===== src/rtl/config_pkg.sv =====
// Shared types and helpers for the password-gated configuration register bank.
package config_pkg;

    typedef enum logic [1:0] {
        IDLE,
        AUTH,
        WRITE,
        LOCKED
    } state_t;

    // Width of an index or counter able to hold 0..n-1, never narrower than one bit.
    function automatic int idx_width(input int n);
        return (n <= 1) ? 1 : $clog2(n);
    endfunction

endpackage


===== src/rtl/config_word_reg.sv =====
// One configuration word: a DATA_WIDTH register with synchronous reset and write enable.
module config_word_reg #(
    parameter int DATA_WIDTH = 7
) (
    input  logic                  clock,
    input  logic                  reset,
    input  logic                  write_en,
    input  logic [DATA_WIDTH-1:0] data_in,
    output logic [DATA_WIDTH-1:0] data_out
);

    // NOTE: configuration words are flops, not a RAM, so they take the reset like any other state.
    always_ff @(posedge clock) begin
        if (reset) begin
            data_out <= '0;
        end else if (write_en) begin
            data_out <= data_in;
        end
    end

endmodule


===== src/rtl/config_register_bank.sv =====
// Password-gated bank of NUM_REGS configuration words with failed-attempt lockout.
module config_register_bank
    import config_pkg::*;
#(
    parameter  int DATA_WIDTH  = 7,
    parameter  int NUM_REGS    = 2,
    parameter  int KEY_WIDTH   = 8,
    parameter  int MAX_TRIES   = 3,
    parameter  int LOCK_CYCLES = 1024,
    localparam int IDX_W       = idx_width(NUM_REGS)
) (
    input  logic                         clock,
    input  logic                         reset,
    input  logic                         request,
    input  logic                         confirm,
    input  logic [KEY_WIDTH-1:0]         password,
    input  logic [KEY_WIDTH-1:0]         user_data,
    output logic [NUM_REGS*DATA_WIDTH-1:0] reg_data,
    output logic [IDX_W-1:0]             write_index,
    output logic                         busy,
    output logic                         locked,
    output logic                         done,
    output logic                         auth_fail
);

    localparam int FAIL_W = idx_width(MAX_TRIES + 1);
    localparam int LOCK_W = idx_width(LOCK_CYCLES);

    state_t            state, next_state;
    logic [IDX_W-1:0]  next_index;
    logic [FAIL_W-1:0] fail_cnt, next_fail;
    logic [LOCK_W-1:0] lock_cnt, next_lock;
    logic              next_done, next_auth_fail;
    logic              write_en;

    // NOTE: sequential state uses <= so every flop samples pre-edge values; the comb block uses =.
    always_ff @(posedge clock) begin
        if (reset) begin
            state       <= IDLE;
            write_index <= '0;
            fail_cnt    <= '0;
            lock_cnt    <= '0;
            busy        <= 1'b0;
            locked      <= 1'b0;
            done        <= 1'b0;
            auth_fail   <= 1'b0;
        end else begin
            state       <= next_state;
            write_index <= next_index;
            fail_cnt    <= next_fail;
            lock_cnt    <= next_lock;
            busy        <= (next_state == AUTH) || (next_state == WRITE);
            locked      <= (next_state == LOCKED);
            done        <= next_done;
            auth_fail   <= next_auth_fail;
        end
    end

    // NOTE: every variable gets a default up front so no path through the case infers a latch.
    always_comb begin
        next_state     = state;
        next_index     = write_index;
        next_fail      = fail_cnt;
        next_lock      = lock_cnt;
        next_done      = 1'b0;
        next_auth_fail = 1'b0;
        write_en       = 1'b0;
        case (state)
            IDLE: begin
                if (request) next_state = AUTH;
            end
            AUTH: begin
                if (confirm) begin
                    if (user_data == password) begin
                        next_state = WRITE;
                        next_index = '0;
                        next_fail  = '0;
                    end else begin
                        next_auth_fail = 1'b1;
                        next_fail      = fail_cnt + FAIL_W'(1);
                        if (fail_cnt == FAIL_W'(MAX_TRIES - 1)) begin
                            next_state = LOCKED;
                            next_lock  = LOCK_W'(LOCK_CYCLES - 1);
                        end else begin
                            next_state = IDLE;
                        end
                    end
                end
            end
            WRITE: begin
                // Abort takes priority over a simultaneous write.
                if (request) begin
                    next_state = IDLE;
                    next_index = '0;
                end else if (confirm) begin
                    write_en = 1'b1;
                    if (write_index == IDX_W'(NUM_REGS - 1)) begin
                        next_state = IDLE;
                        next_done  = 1'b1;
                        next_index = '0;
                    end else begin
                        next_index = write_index + IDX_W'(1);
                    end
                end
            end
            LOCKED: begin
                if (lock_cnt == '0) begin
                    next_state = IDLE;
                    next_fail  = '0;
                end else begin
                    next_lock = lock_cnt - LOCK_W'(1);
                end
            end
            default: next_state = IDLE;
        endcase
    end

    for (genvar i = 0; i < NUM_REGS; i++) begin : g_word
        config_word_reg #(
            .DATA_WIDTH(DATA_WIDTH)
        ) u_word (
            .clock    (clock),
            .reset    (reset),
            .write_en (write_en && (write_index == IDX_W'(i))),
            .data_in  (user_data[DATA_WIDTH-1:0]),
            .data_out (reg_data[i*DATA_WIDTH +: DATA_WIDTH])
        );
    end

endmodule


===== config.mk =====
export PLATFORM = asap7
export DESIGN_NAME = config_register_bank
export DESIGN_NICKNAME = d
export VERILOG_FILES = /design/src/rtl/config_pkg.sv /design/src/rtl/config_word_reg.sv /design/src/rtl/config_register_bank.sv
export SDC_FILE = /design/constraint.sdc
export NUM_CORES = 1
export LEC_CHECK = 0
export BUFFER_PORTS_ARGS = -buffer_cell BUFx2_ASAP7_75t_R
export CAP_MARGIN = 15
export CORE_ASPECT_RATIO = 1.5
export CORE_UTILIZATION = 50
export CORNER = BC
export DETAILED_ROUTE_END_ITERATION = 8
export PLACE_DENSITY = 0.82
export REMOVE_ABC_BUFFERS = 1
export SYNTH_ARGS = -nofsm -noshare
export SYNTH_HDL_FRONTEND = slang
export SYNTH_SLANG_ARGS = --single-unit

===== constraint.sdc =====
# times in ps, capacitances in fF
create_clock -name clock -period 410 [get_ports clock]
set_clock_uncertainty 10 [all_clocks]
set_input_delay 20.5 -clock clock [delete_from_list [all_inputs] [get_ports clock]]
set_output_delay 20.5 -clock clock [all_outputs]
set_load 0.5 [all_outputs]

# After elaboration in Yosys (flattened, before gate mapping)
# Index checks and enable logic that the tools add are counted.
# W data, S select, Z words.
[totals]
reg_bits = 33
wordCells = 73
input_bits = 20
[op_classes]
bitwise_logic = 4
n_addsub = 3
mux = 29
reduce_logical = 12
eq_ne = 15
[ops]
columns = ["op", "count"]
rows = [
  ["$mux W10", 4],
  ["$mux W2", 11],
  ["$pmux W10 S2", 1],
  ["$ne A2 B2 Y1 const B", 6],
  ["$eq A2 B2 Y1 const B", 5],
  ["$logic_not A10 Y1", 1],
  ["$mux W1", 10],
  ["$sub A10 B1 Y10 const B", 1],
  ["$eq A8 B8 Y1", 1],
  ["$pmux W2 S4", 1],
  ["$reduce_and A5 Y1", 1],
  ["$eq A2 B1 Y1 const B", 2],
  ["$not A1 Y1", 4],
  ["$pmux W2 S2", 1],
  ["$reduce_and A4 Y1", 1],
  ["$reduce_bool A2 Y1", 2],
  ["$reduce_or A4 Y1", 1],
  ["$ne A3 B3 Y1 const B", 1],
  ["$reduce_and A3 Y1", 1],
  ["$reduce_or A3 Y1", 1],
  ["$add A2 B1 Y2 const B", 1],
  ["$logic_and A1 B1 Y1", 2],
  ["$logic_not A2 Y1", 1],
  ["$pmux W1 S2", 1],
  ["2 further kinds", 2],
]

# Depth between registers and ports, before layout
# Gate-level depths: netlist (run 1).
[depth]
depth_word = 7
ltp_mapped = 8

# Cells and area by module
# Synthesis (run 1) repeated with hierarchy kept, for this count alone.
[hier_totals]
hier_cells = 197
area_unflattened_um2 = 26.273
[by_module_without_submodules]
columns = ["mod", "seq_area_each_um2", "instances", "area_each_um2", "cells_per_inst"]
rows = [
  ["config_register_bank", 5.540, 1, 16.825, 123],
  ["config_word_reg", 2.041, 2, 4.724, 37],
]

# Worst setup path after synthesis (run 1)
# No wires, ideal clock.
[synth_path]
path_type = "reg2reg"
start = "register lock_cnt[0]"
end = "register lock_cnt[3]"
t_required_ps = 387.0
synth_period_minus_slack_ps = 208.5
stages_incl_launch_ff = 8
path_buffers = 2
setup_slack_ps = 201.5
t_arrival_ps = 185.5
cell_sequence = "DFFHQNx1 BUFx6f AND4x2 AND5x2 AO21x2 OA21x2 BUFx6f AOI221x1"
[synth_via]
elab_chain_len = 3
word_cells_on_any_way = 6
cone_classes = "1 x add/sub; 1 x eq/ne; 2 x mux; 2 x reduce/logical"
[synth_rtl]
columns = ["item", "line", "rtl"]
rows = [
  ["start: declaration", "config_register_bank.sv:32", "logic [LOCK_W-1:0] lock_cnt, next_lock;"],
  ["start signal: assignment", "config_register_bank.sv:51", "lock_cnt <= next_lock;"],
  ["$sub A10 B1 Y10 or $logic_not A10 Y1 (tied branches)", "config_register_bank.sv:111, config_register_bank.sv:107", ""],
  ["$mux W10 or $ne A2 B2 Y1 (tied branches)", "n/a", ""],
  ["$pmux W10 S2 or $reduce_and A5 Y1 (tied branches)", "n/a", ""],
]
# Parallel ways exist; a longest one is shown, timed or not. The select of a mux whose other input is x is not followed.
# A chain may end at the register's enable or synchronous reset.

# Worst setup path in the final report (run 1)
[layout_path]
start = "register lock_cnt[0]"
end = "register lock_cnt[6]"
# The elaborated chain is that of the path after synthesis.

==> impl_metrics.toml, run 1 <==
[critical_path]
crit_fanout = 10
startpoint = "lock_cnt[0]$_SDFFE_PP0P_"
worstReg2RegStart = "lock_cnt[0]$_SDFFE_PP0P_"
reg2regPathDepth = 5
r2r_end = "lock_cnt[6]$_SDFFE_PP0P_"
crit_family = "simple AND/OR/NAND/NOR gates"
path_depth = 5
worstPathArrival_ps = 241
crit_buf_inv = 0
worstSetupPathType = "reg -> reg"
max_stage_delay_ps = 57
reg2reg_slack_ps = 192
crit_path_cell_trace = "AND4x2, AND5x2, AO21x2, OA21x2, AOI221x1"
cp.required_ps = 434
crit_path_end = "lock_cnt[6]$_SDFFE_PP0P_"
start_kind = "flip-flop"
end_kind = "flip-flop"
critPathSlowestCell = "DFFHQNx1"

[synthesis]
ys_seq_area_share_pct = 39.1
avgSynthCellArea_um2 = 0.135
ys.flop_type = "DFFHQNx1"
ys_ff_latch = 33
yosysUniqueCellTypes = 23
syn_area_um2 = 24.6
ys_async_sr_fraction_pct = 0
ys_warn_count = 1
synthCells = 182

[power_and_ir_drop]
p_per_area_nw_per_um2 = 7360
p_sw_share_pct = 25.1
p_leak_nw = 17.8
p_sw_mw = 0.0545
power_frac_comb_pct = 11.6
peakVddDrop_v = 0.00420
p_int_mw = 0.163
power_mw = 0.217
p_seq_share_pct = 56.8
clock_power_share_pct = 31.6

[placed_design]
portBuffers = 38
dp_cells = 272
place_hpwl_um = 313
pre_cts_ws_ps = 191
place_area_um2 = 28.3
gp_congestion = 0.475

[timing]
period_share_pct = 53.1
fmax_mhz = 4600
tns_ps = 0
rsz0062_at_grt = "no"
fin_crit_ps = 218
hold_viol = 0
layout_setup_ws_ps = 192
setup_violations = 0
tightest_slew_ps = 91.1
max_slew_margin_pct = 71.5
fin_hold_ws_ps = 5.90
finalMaxSlewViolations = 0

[cells_and_area]
stdcell_count = 288
synthToLayoutAreaGrowth_pct = 20.0
final_core_util_pct = 62.2
diodes = 0
drive_above_1_share_pct = 44.7
final_area_um2 = 29.5
fin_nets = 245

[floorplan]
die-area_um2 = 81.9
fp.dieH_um = 10.6
start_util_pct = 51.9
rows = 31
die-width_um = 7.73
core_area_um2 = 47.5
ios = 39

[drt]
vias_per_cell = 5.86
wl_m3_um = 216
vias = 1687
wl_per_cell_um = 1.45
drc = 0
wl_m2_um = 148
wirelength_um = 418
dr.pass1.iters = 3
wl_m4_um = 38
drt_iter0_drc = 17
antenna_left = 0

[clocking]
cts_buffers = 5
clock_latency_ps = 37
ctsLongestPathBuffers = 2
cts-hold-fix-buffers = 8
cts_resized = 0
clk_pin_slew_ps = 24
htreeDepth = 2
numClockSinks = 33
cts_tree = "done"
post-cts-setup-buffer-count = 0
clockRootBuffer = "BUFx2"

[worst_hold_path]
hp-class = "in -> reg"
holdPathStages = 3

[global_route]
grt_max_degree = 20
grt_overflow = 0
grt_pass1_wl_um = 695
grt_pass1_vias = 1606
gr-usage-all-layers_pct = 6.56

[flow_run]
maxCapViolations = 0

[outcome]
status = "finished clean"
[kinds of logic after synthesis]
group | Yosys count | share of synthesized area, %
compound gates | 46 | 23.5
flops | 33 | 39.1
buf+inv | 37 | 8.35
xor+xnor | 15 | 9.77
simple gates | 51 | 19.3
[routing by layer]
layer | vias up | GRT usage, % | share of wire (%)
M7 | - | 0 | 0
M6 | 0 | 0 | 0
M5 | 0 | 2.53 | 3.3
M4 | 17 | 2.55 | 9.1
M3 | 89 | 13.5 | 52
M2 | 885 | 13.3 | 35
M1 | 696 | - | -
[cells in the final DEF, fill, tap and decap left out]
cell type,count
BUFx2,52
DFFHQNx1,33
INVx1,27
NAND2x1,20
OA211x2,16
XNOR2x2,9
NOR2x1,8
AOI21x1,7
AOI221x1,7
OA21x2,6
AND3x1,6
XOR2x2,6
OR3x1,5
AO21x1,5
AND2x2,4
OR2x2,3
AND4x1,3
AO221x1,2
OAI21x1,2
AND4x2,1
AND5x2,1
AO21x2,1
BUFx4f,1
INVx3,1
[state kept, by name, summed over array words and instances, names as in the netlist]
name	cells
fail_cnt	2
done	1
state	2
lock_cnt	10
locked	1
busy	1
write_index	1
auth_fail	1
g_word.u_word.data_out	14
[how the worst min path moves through the flow]
stage | from | to | slack, ps
5_1_grt | user_data[4] | g_word[0].u_word.data_out[4]$_SDFFE_PP0P_ | 4
6_report | user_data[4] | g_word[0].u_word.data_out[4]$_SDFFE_PP0P_ | 6
4_1_cts | user_data[4] | g_word[0].u_word.data_out[4]$_SDFFE_PP0P_ | 5
3_3_place_gp | lock_cnt[9]$_SDFFE_PP0P_ | lock_cnt[9]$_SDFFE_PP0P_ | 35
3_5_place_dp | lock_cnt[9]$_SDFFE_PP0P_ | lock_cnt[9]$_SDFFE_PP0P_ | 36
2_1_floorplan | reset | lock_cnt[9]$_SDFFE_PP0P_ | 5
[worst reg2reg max path: stages, from the launching register on]
cell	delay, ps
DFFHQNx1	57
AND4x2	40
AND5x2	35
AO21x2	20
OA21x2	31
AOI221x1	21
[power by group through the flow]
stage	registers (mW)	logic (mW)	clock network, mW
floorplan	0.128	0.0150	0
global placement	0.128	0.0234	0
detailed placement	0.128	0.0236	0
CTS	0.123	0.0254	0.0697
global route	0.124	0.0262	0.0728
finish	0.123	0.0252	0.0686
[cell usage after synthesis, types with 2 or more instances]
master / number / area, um2
AND3x1: 6 / 0.525
NOR2x1: 8 / 0.700
DFFHQNx1: 33 / 9.62
OR2x2: 3 / 0.262
AO221x1: 2 / 0.292
INVx1: 27 / 1.18
OR3x1: 5 / 0.437
OAI21x1: 2 / 0.233
AO21x1: 5 / 0.437
AOI21x1: 7 / 0.816
AND2x2: 4 / 0.350
XOR2x2: 6 / 0.962
AOI221x1: 7 / 1.43
BUFx2: 8 / 0.583
XNOR2x2: 9 / 1.44
AND4x1: 3 / 0.306
OA211x2: 16 / 1.87
NAND2x1: 20 / 1.75
OA21x2: 6 / 0.612
BUFx6f: 2 / 0.292
[final cells by class]
| class | instances | area (um2) |
|---|---|---|
| fill | 256 | 17.9 |
| tap | 62 | 1.81 |
| clock inverter | 1 | 0.0729 |
| sequential | 33 | 9.62 |
| multi-input combinational | 112 | 12.9 |
| inverter | 27 | 1.18 |
| timing repair buffer | 46 | 3.35 |
| clock buffer | 7 | 0.554 |
Power figures use the tool's default switching activity.
==> run 2, diff against run 1 <==
- ABC_AREA: default -> 1
- clock period: 410 -> 220 ps (I/O delays scaled with it)
==> impl_metrics.toml, run 2 <==
[synthesis]
ys.flop_type = "DFFHQNx1"
yosys-top-cells-count = "INVx1, DFFHQNx1, OA21x2"
yosys-top-cells-area = "DFFHQNx1, OA21x2, XOR2x2"
avgSynthCellArea_um2 = 0.126
ys_warn_count = 1
synthCells = 197
synth.most_common_cell = "INVx1"
yosysUniqueCellTypes = 20
ys_ff_latch = 33
yosys.area.top_type = "DFFHQNx1"
synth.top_cell.area_share_pct = 38.7
ys_seq_area_share_pct = 38.7
ys_async_sr_fraction_pct = 0
syn_area_um2 = 24.9

[worst_hold_path]
hp-class = "in -> reg"

[timing]
fmax_mhz = 4950
period_share_pct = 91.9
fin_hold_ws_ps = 0.670
max_slew_margin_pct = 72.8
setup_violations = 0
layout_setup_ws_ps = 17.8
hold_viol = 0
finalMaxSlewViolations = 0
fin_crit_ps = 202
tightest_slew_ps = 87.1
tns_ps = 0
rsz0062_at_grt = "no"

[critical_path]
start_kind = "flip-flop"
cp.required_ps = 239
crit_family = "simple AND/OR/NAND/NOR gates"
end_kind = "flip-flop"
crit_buf_inv = 2
crit_fanout = 9
worstSetupPathType = "reg -> reg"
crit_path_cell_trace = "NAND2x1, NOR2x1, AND3x2, NAND2x2, OAI21x1, INVx2, AOI21x1, BUFx6f, AOI21x1"
crit_top_cell = "AOI21x1"
worstPathArrival_ps = 221
critPathSlowestCell = "DFFHQNx1"
max_stage_delay_ps = 50

[drt]
antenna_left = 0
vias = 1823
drt_iter0_drc = 6
vias_per_cell = 5.56
wirelength_um = 448
wl_per_cell_um = 1.37
drc = 0
dr.pass1.iters = 4

[clocking]
cts_buffers = 5
clk_pin_slew_ps = 26
cts-hold-fix-buffers = 18
numClockSinks = 33
cts_resized = 0
ctsLongestPathBuffers = 2
post-cts-setup-buffer-count = 0
clockRootBuffer = "BUFx2"
cts_tree = "done"
htreeDepth = 2
clock_latency_ps = 38

[cells_and_area]
final_common_cell = "BUFx2"
diodes = 0
final_area_um2 = 32.5
largest_reg_flops = 14
final_core_util_pct = 67.9
drive_above_1_share_pct = 48.9
regMostFlops = "g_word.u_word.data_out"
fin_nets = 285
stdcell_count = 328
layout_common_cells = "BUFx2, INVx1, DFFHQNx1"
reg_top3 = "g_word.u_word.data_out (14), lock_cnt (10)"
synthToLayoutAreaGrowth_pct = 30.8

[floorplan]
core_area_um2 = 47.9
start_util_pct = 51.9
fp.dieH_um = 10.6
rows = 31
die-area_um2 = 82.6
die-width_um = 7.76
ios = 39

[global_route]
grt_pass1_wl_um = 756
grt_max_degree = 17
grt_pass1_vias = 1782
grt_overflow = 0
gr-usage-all-layers_pct = 7.16

[power_and_ir_drop]
p_seq_share_pct = 44.0
p_leak_nw = 22.2
p_per_area_nw_per_um2 = 16100
peakVddDrop_v = 0.00859
p_int_mw = 0.411
p_sw_mw = 0.112
p_sw_share_pct = 21.5
power_frac_comb_pct = 11.2
clock_power_share_pct = 44.9
power_mw = 0.523

[placed_design]
gp_congestion = 0.510
place_area_um2 = 30.0
pre_cts_ws_ps = 18.5
place_hpwl_um = 348
portBuffers = 38
dp_cells = 302

[flow_run]
maxCapViolations = 0

[outcome]
status = "finished clean"
## run 2: cell count changes after synthesis, moves of 9 or more
| cell | change |
|---|---|
| AOI21x1 | +10 |
| NAND2x1 | -11 |
| OA21x2 | +24 |
| INVx1 | +9 |
| OA211x2 | -16 |
## run 2: worst reg2reg max path, stage by stage, from the launching register on
cell and delay [ps]:
DFFHQNx1 50, NAND2x1 16, NOR2x1 13, AND3x2 19
NAND2x2 11, OAI21x1 15, INVx2 11, AOI21x1 15
BUFx6f 23, AOI21x1 10
## run 2: power groups by stage
| stage | clock, mW | sequential (mW) | combinational (mW) |
|---|---|---|---|
| finish | 0.235 | 0.230 | 0.0584 |
| global route | 0.242 | 0.230 | 0.0609 |
| CTS | 0.236 | 0.230 | 0.0585 |
| detailed placement | 0 | 0.239 | 0.0517 |
| global placement | 0 | 0.239 | 0.0514 |
| floorplan | 0 | 0.239 | 0.0353 |
## run 2: routing by layer
metal	wire (um)	global-route usage (%)	part of all wire, %	up-vias
M7	0	0	0	-
M6	0	0	0	0
M5	16	2.62	3.6	0
M4	40	2.66	8.9	17
M3	229	15.4	51	84
M2	161	14.0	36	959
M1	-	-	-	763
## run 2: worst paths after layout
path	from	end	slack, ps	cells after the start
max	lock_cnt[5]$_SDFFE_PP0P_	lock_cnt[7]$_SDFFE_PP0P_	18	9
min	user_data[4]	g_word[0].u_word.data_out[4]$_SDFFE_PP0P_	0.7	4
max reg2reg	lock_cnt[5]$_SDFFE_PP0P_	lock_cnt[7]$_SDFFE_PP0P_	18	9
min reg2reg	lock_cnt[9]$_SDFFE_PP0P_	lock_cnt[9]$_SDFFE_PP0P_	28	1
## run 2: cells by family (layout without fill, tap and decap cells)
kind of cell           count (synthesis)  count (layout)  synth area share, %
XOR/XNOR                              15              15                 9.67
AND/OR/NAND/NOR                       39              39                 14.6
AO/OA/AOI/OAI                         67              67                 28.5
flip-flops                            33              33                 38.7
buffers and inverters                 43             112                 8.55
## run 2: area by class of cell
class / count / area [um2]
clock buffers: 8 / 1.27
repair buffers: 66 / 5.02
flip-flops and latches: 33 / 9.62
multi-input cells: 121 / 13.1
inverters: 38 / 1.69
fillers: 246 / 15.4
well taps: 62 / 1.81
==> run 3, diff against run 2 <==
- CORE_ASPECT_RATIO: 1.5 -> 1.2
- CORE_UTILIZATION: 50 -> 42
- GPL_TIMING_DRIVEN: default -> 0
- PLACE_DENSITY: 0.82 -> 0.72
==> impl_metrics.toml, run 3 (synthesized netlist as in run 2, its figures left out) <==
[outcome]
status = "finished clean"

[drt]
antenna_left = 0
dr.pass1.iters = 2
drt_iter0_drc = 13
vias_per_cell = 5.56
wl_per_cell_um = 1.39
drc = 0
wirelength_um = 442
vias = 1774

[global_route]
grt_pass1_vias = 1727
grt_max_degree = 23
grt_overflow = 0
grt_pass1_wl_um = 748
gr-usage-all-layers_pct = 6.23

[power_and_ir_drop]
power_mw = 0.450
power_frac_comb_pct = 12.8
p_sw_mw = 0.108
p_int_mw = 0.341
p_seq_share_pct = 51.1
clock_power_share_pct = 36.0
p_sw_share_pct = 24.1
p_leak_nw = 20.7
peakVddDrop_v = 0.00324
p_per_area_nw_per_um2 = 14300

[timing]
rsz0062_at_grt = "no"
tns_ps = 0
finalMaxSlewViolations = 0
hold_viol = 0
max_slew_margin_pct = 57.4
setup_violations = 0
fin_crit_ps = 204
layout_setup_ws_ps = 16.3
tightest_slew_ps = 136
period_share_pct = 92.6
fmax_mhz = 4910

[cells_and_area]
largest_reg_flops = 14
diodes = 0
layout_common_cells = "BUFx2, INVx1, DFFHQNx1"
final_common_cell = "BUFx2"
regMostFlops = "g_word.u_word.data_out"
drive_above_1_share_pct = 47.5
synthToLayoutAreaGrowth_pct = 26.2
fin_nets = 278
reg_top3 = "g_word.u_word.data_out (14), lock_cnt (10)"

[flow_run]
maxCapViolations = 0

[clocking]
clk_pin_slew_ps = 23
cts_resized = 0
clockRootBuffer = "BUFx2"
numClockSinks = 33
cts_buffers = 5
clock_latency_ps = 37
htreeDepth = 2
ctsLongestPathBuffers = 2
cts_tree = "done"

[critical_path]
worstPathArrival_ps = 221
end_kind = "flip-flop"
worstSetupPathType = "reg -> reg"
start_kind = "flip-flop"
cp.required_ps = 238
crit_fanout = 8

[floorplan]
rows = 30
ios = 39
die-area_um2 = 94.2
fp.dieH_um = 10.4
die-width_um = 9.03
core_area_um2 = 56.4
start_util_pct = 44.1

[placed_design]
place_hpwl_um = 324
gp_congestion = 0.494
pre_cts_ws_ps = -13.9
portBuffers = 38

[worst_hold_path]
hp-class = "in -> reg"
-- run 3: area by class of cell --
class,instances,area [um2]
clock buffer,8,0.831
fill,301,25.0
inverter,38,1.69
multi-input combinational,121,13.1
sequential,33,9.62
tap,60,1.75
timing repair buffer,59,4.39
-- run 3: stage by stage --
| stage | cells | hold slack [ps] | utilization (%) | cell area, um2 |
|---|---|---|---|---|
| detailed placement | 290 | 21.2 | 51.3 | 29.0 |
| global placement | 290 | 21.6 | 51.3 | 29.0 |
| floorplan | 192 | -4.27 | - | 24.5 |
| CTS | 319 | 2.33 | 55.7 | 31.4 |
| global route | 319 | 0.747 | 55.7 | 31.4 |
| finish | 319 | 3.37 | 55.7 | 31.4 |
-- run 3: per-layer routing --
layer / GRT usage [%] / wire [um] / vias to the layer above
M1: - / - / 749
M2: 13.2 / 175 / 926
M3: 12.0 / 204 / 83
M4: 2.57 / 44 / 16
M5: 2.74 / 17 / 0
M6: 0 / 0 / 0
M7: 0 / 0 / -
-- run 3: repair_timing --
item | CTS | global route
setup endpoints to repair | 1 | 0
setup buffers | 2 | 0
hold buffers | 19 | 0
endpoints found under the hold margin | 25 | 0
-- run 3: power groups by stage --
stage / sequential, mW / combinational [mW] / clock (mW)
after floorplan: 0.239 / 0.0353 / 0
after global placement: 0.239 / 0.0504 / 0
after detailed placement: 0.239 / 0.0507 / 0
after CTS: 0.230 / 0.0581 / 0.165
after global routing: 0.230 / 0.0603 / 0.172
final: 0.230 / 0.0578 / 0.162
-- run 3: critical path: stages (launching register included) --
cell	delay, ps
DFFHQNx1	53
NAND2x1	15
NOR2x1	13
AND3x2	20
NAND2x2	11
OAI21x1	15
INVx2	12
AOI21x1	13
BUFx6f	20
AOI21x1	10
-- run 3: path summary, 6_finish.rpt --
| check | startpoint | end | slack [ps] | cells after the start |
|---|---|---|---|---|
| hold reg to reg | lock_cnt[9]$_SDFFE_PP0P_ | lock_cnt[9]$_SDFFE_PP0P_ | 26 | 1 |
| setup / recovery | lock_cnt[4]$_SDFFE_PP0P_ | lock_cnt[6]$_SDFFE_PP0P_ | 16 | 9 |
| setup reg to reg | lock_cnt[4]$_SDFFE_PP0P_ | lock_cnt[6]$_SDFFE_PP0P_ | 16 | 9 |
| hold / removal | user_data[1] | g_word[1].u_word.data_out[1]$_SDFFE_PP0P_ | 3 | 4 |
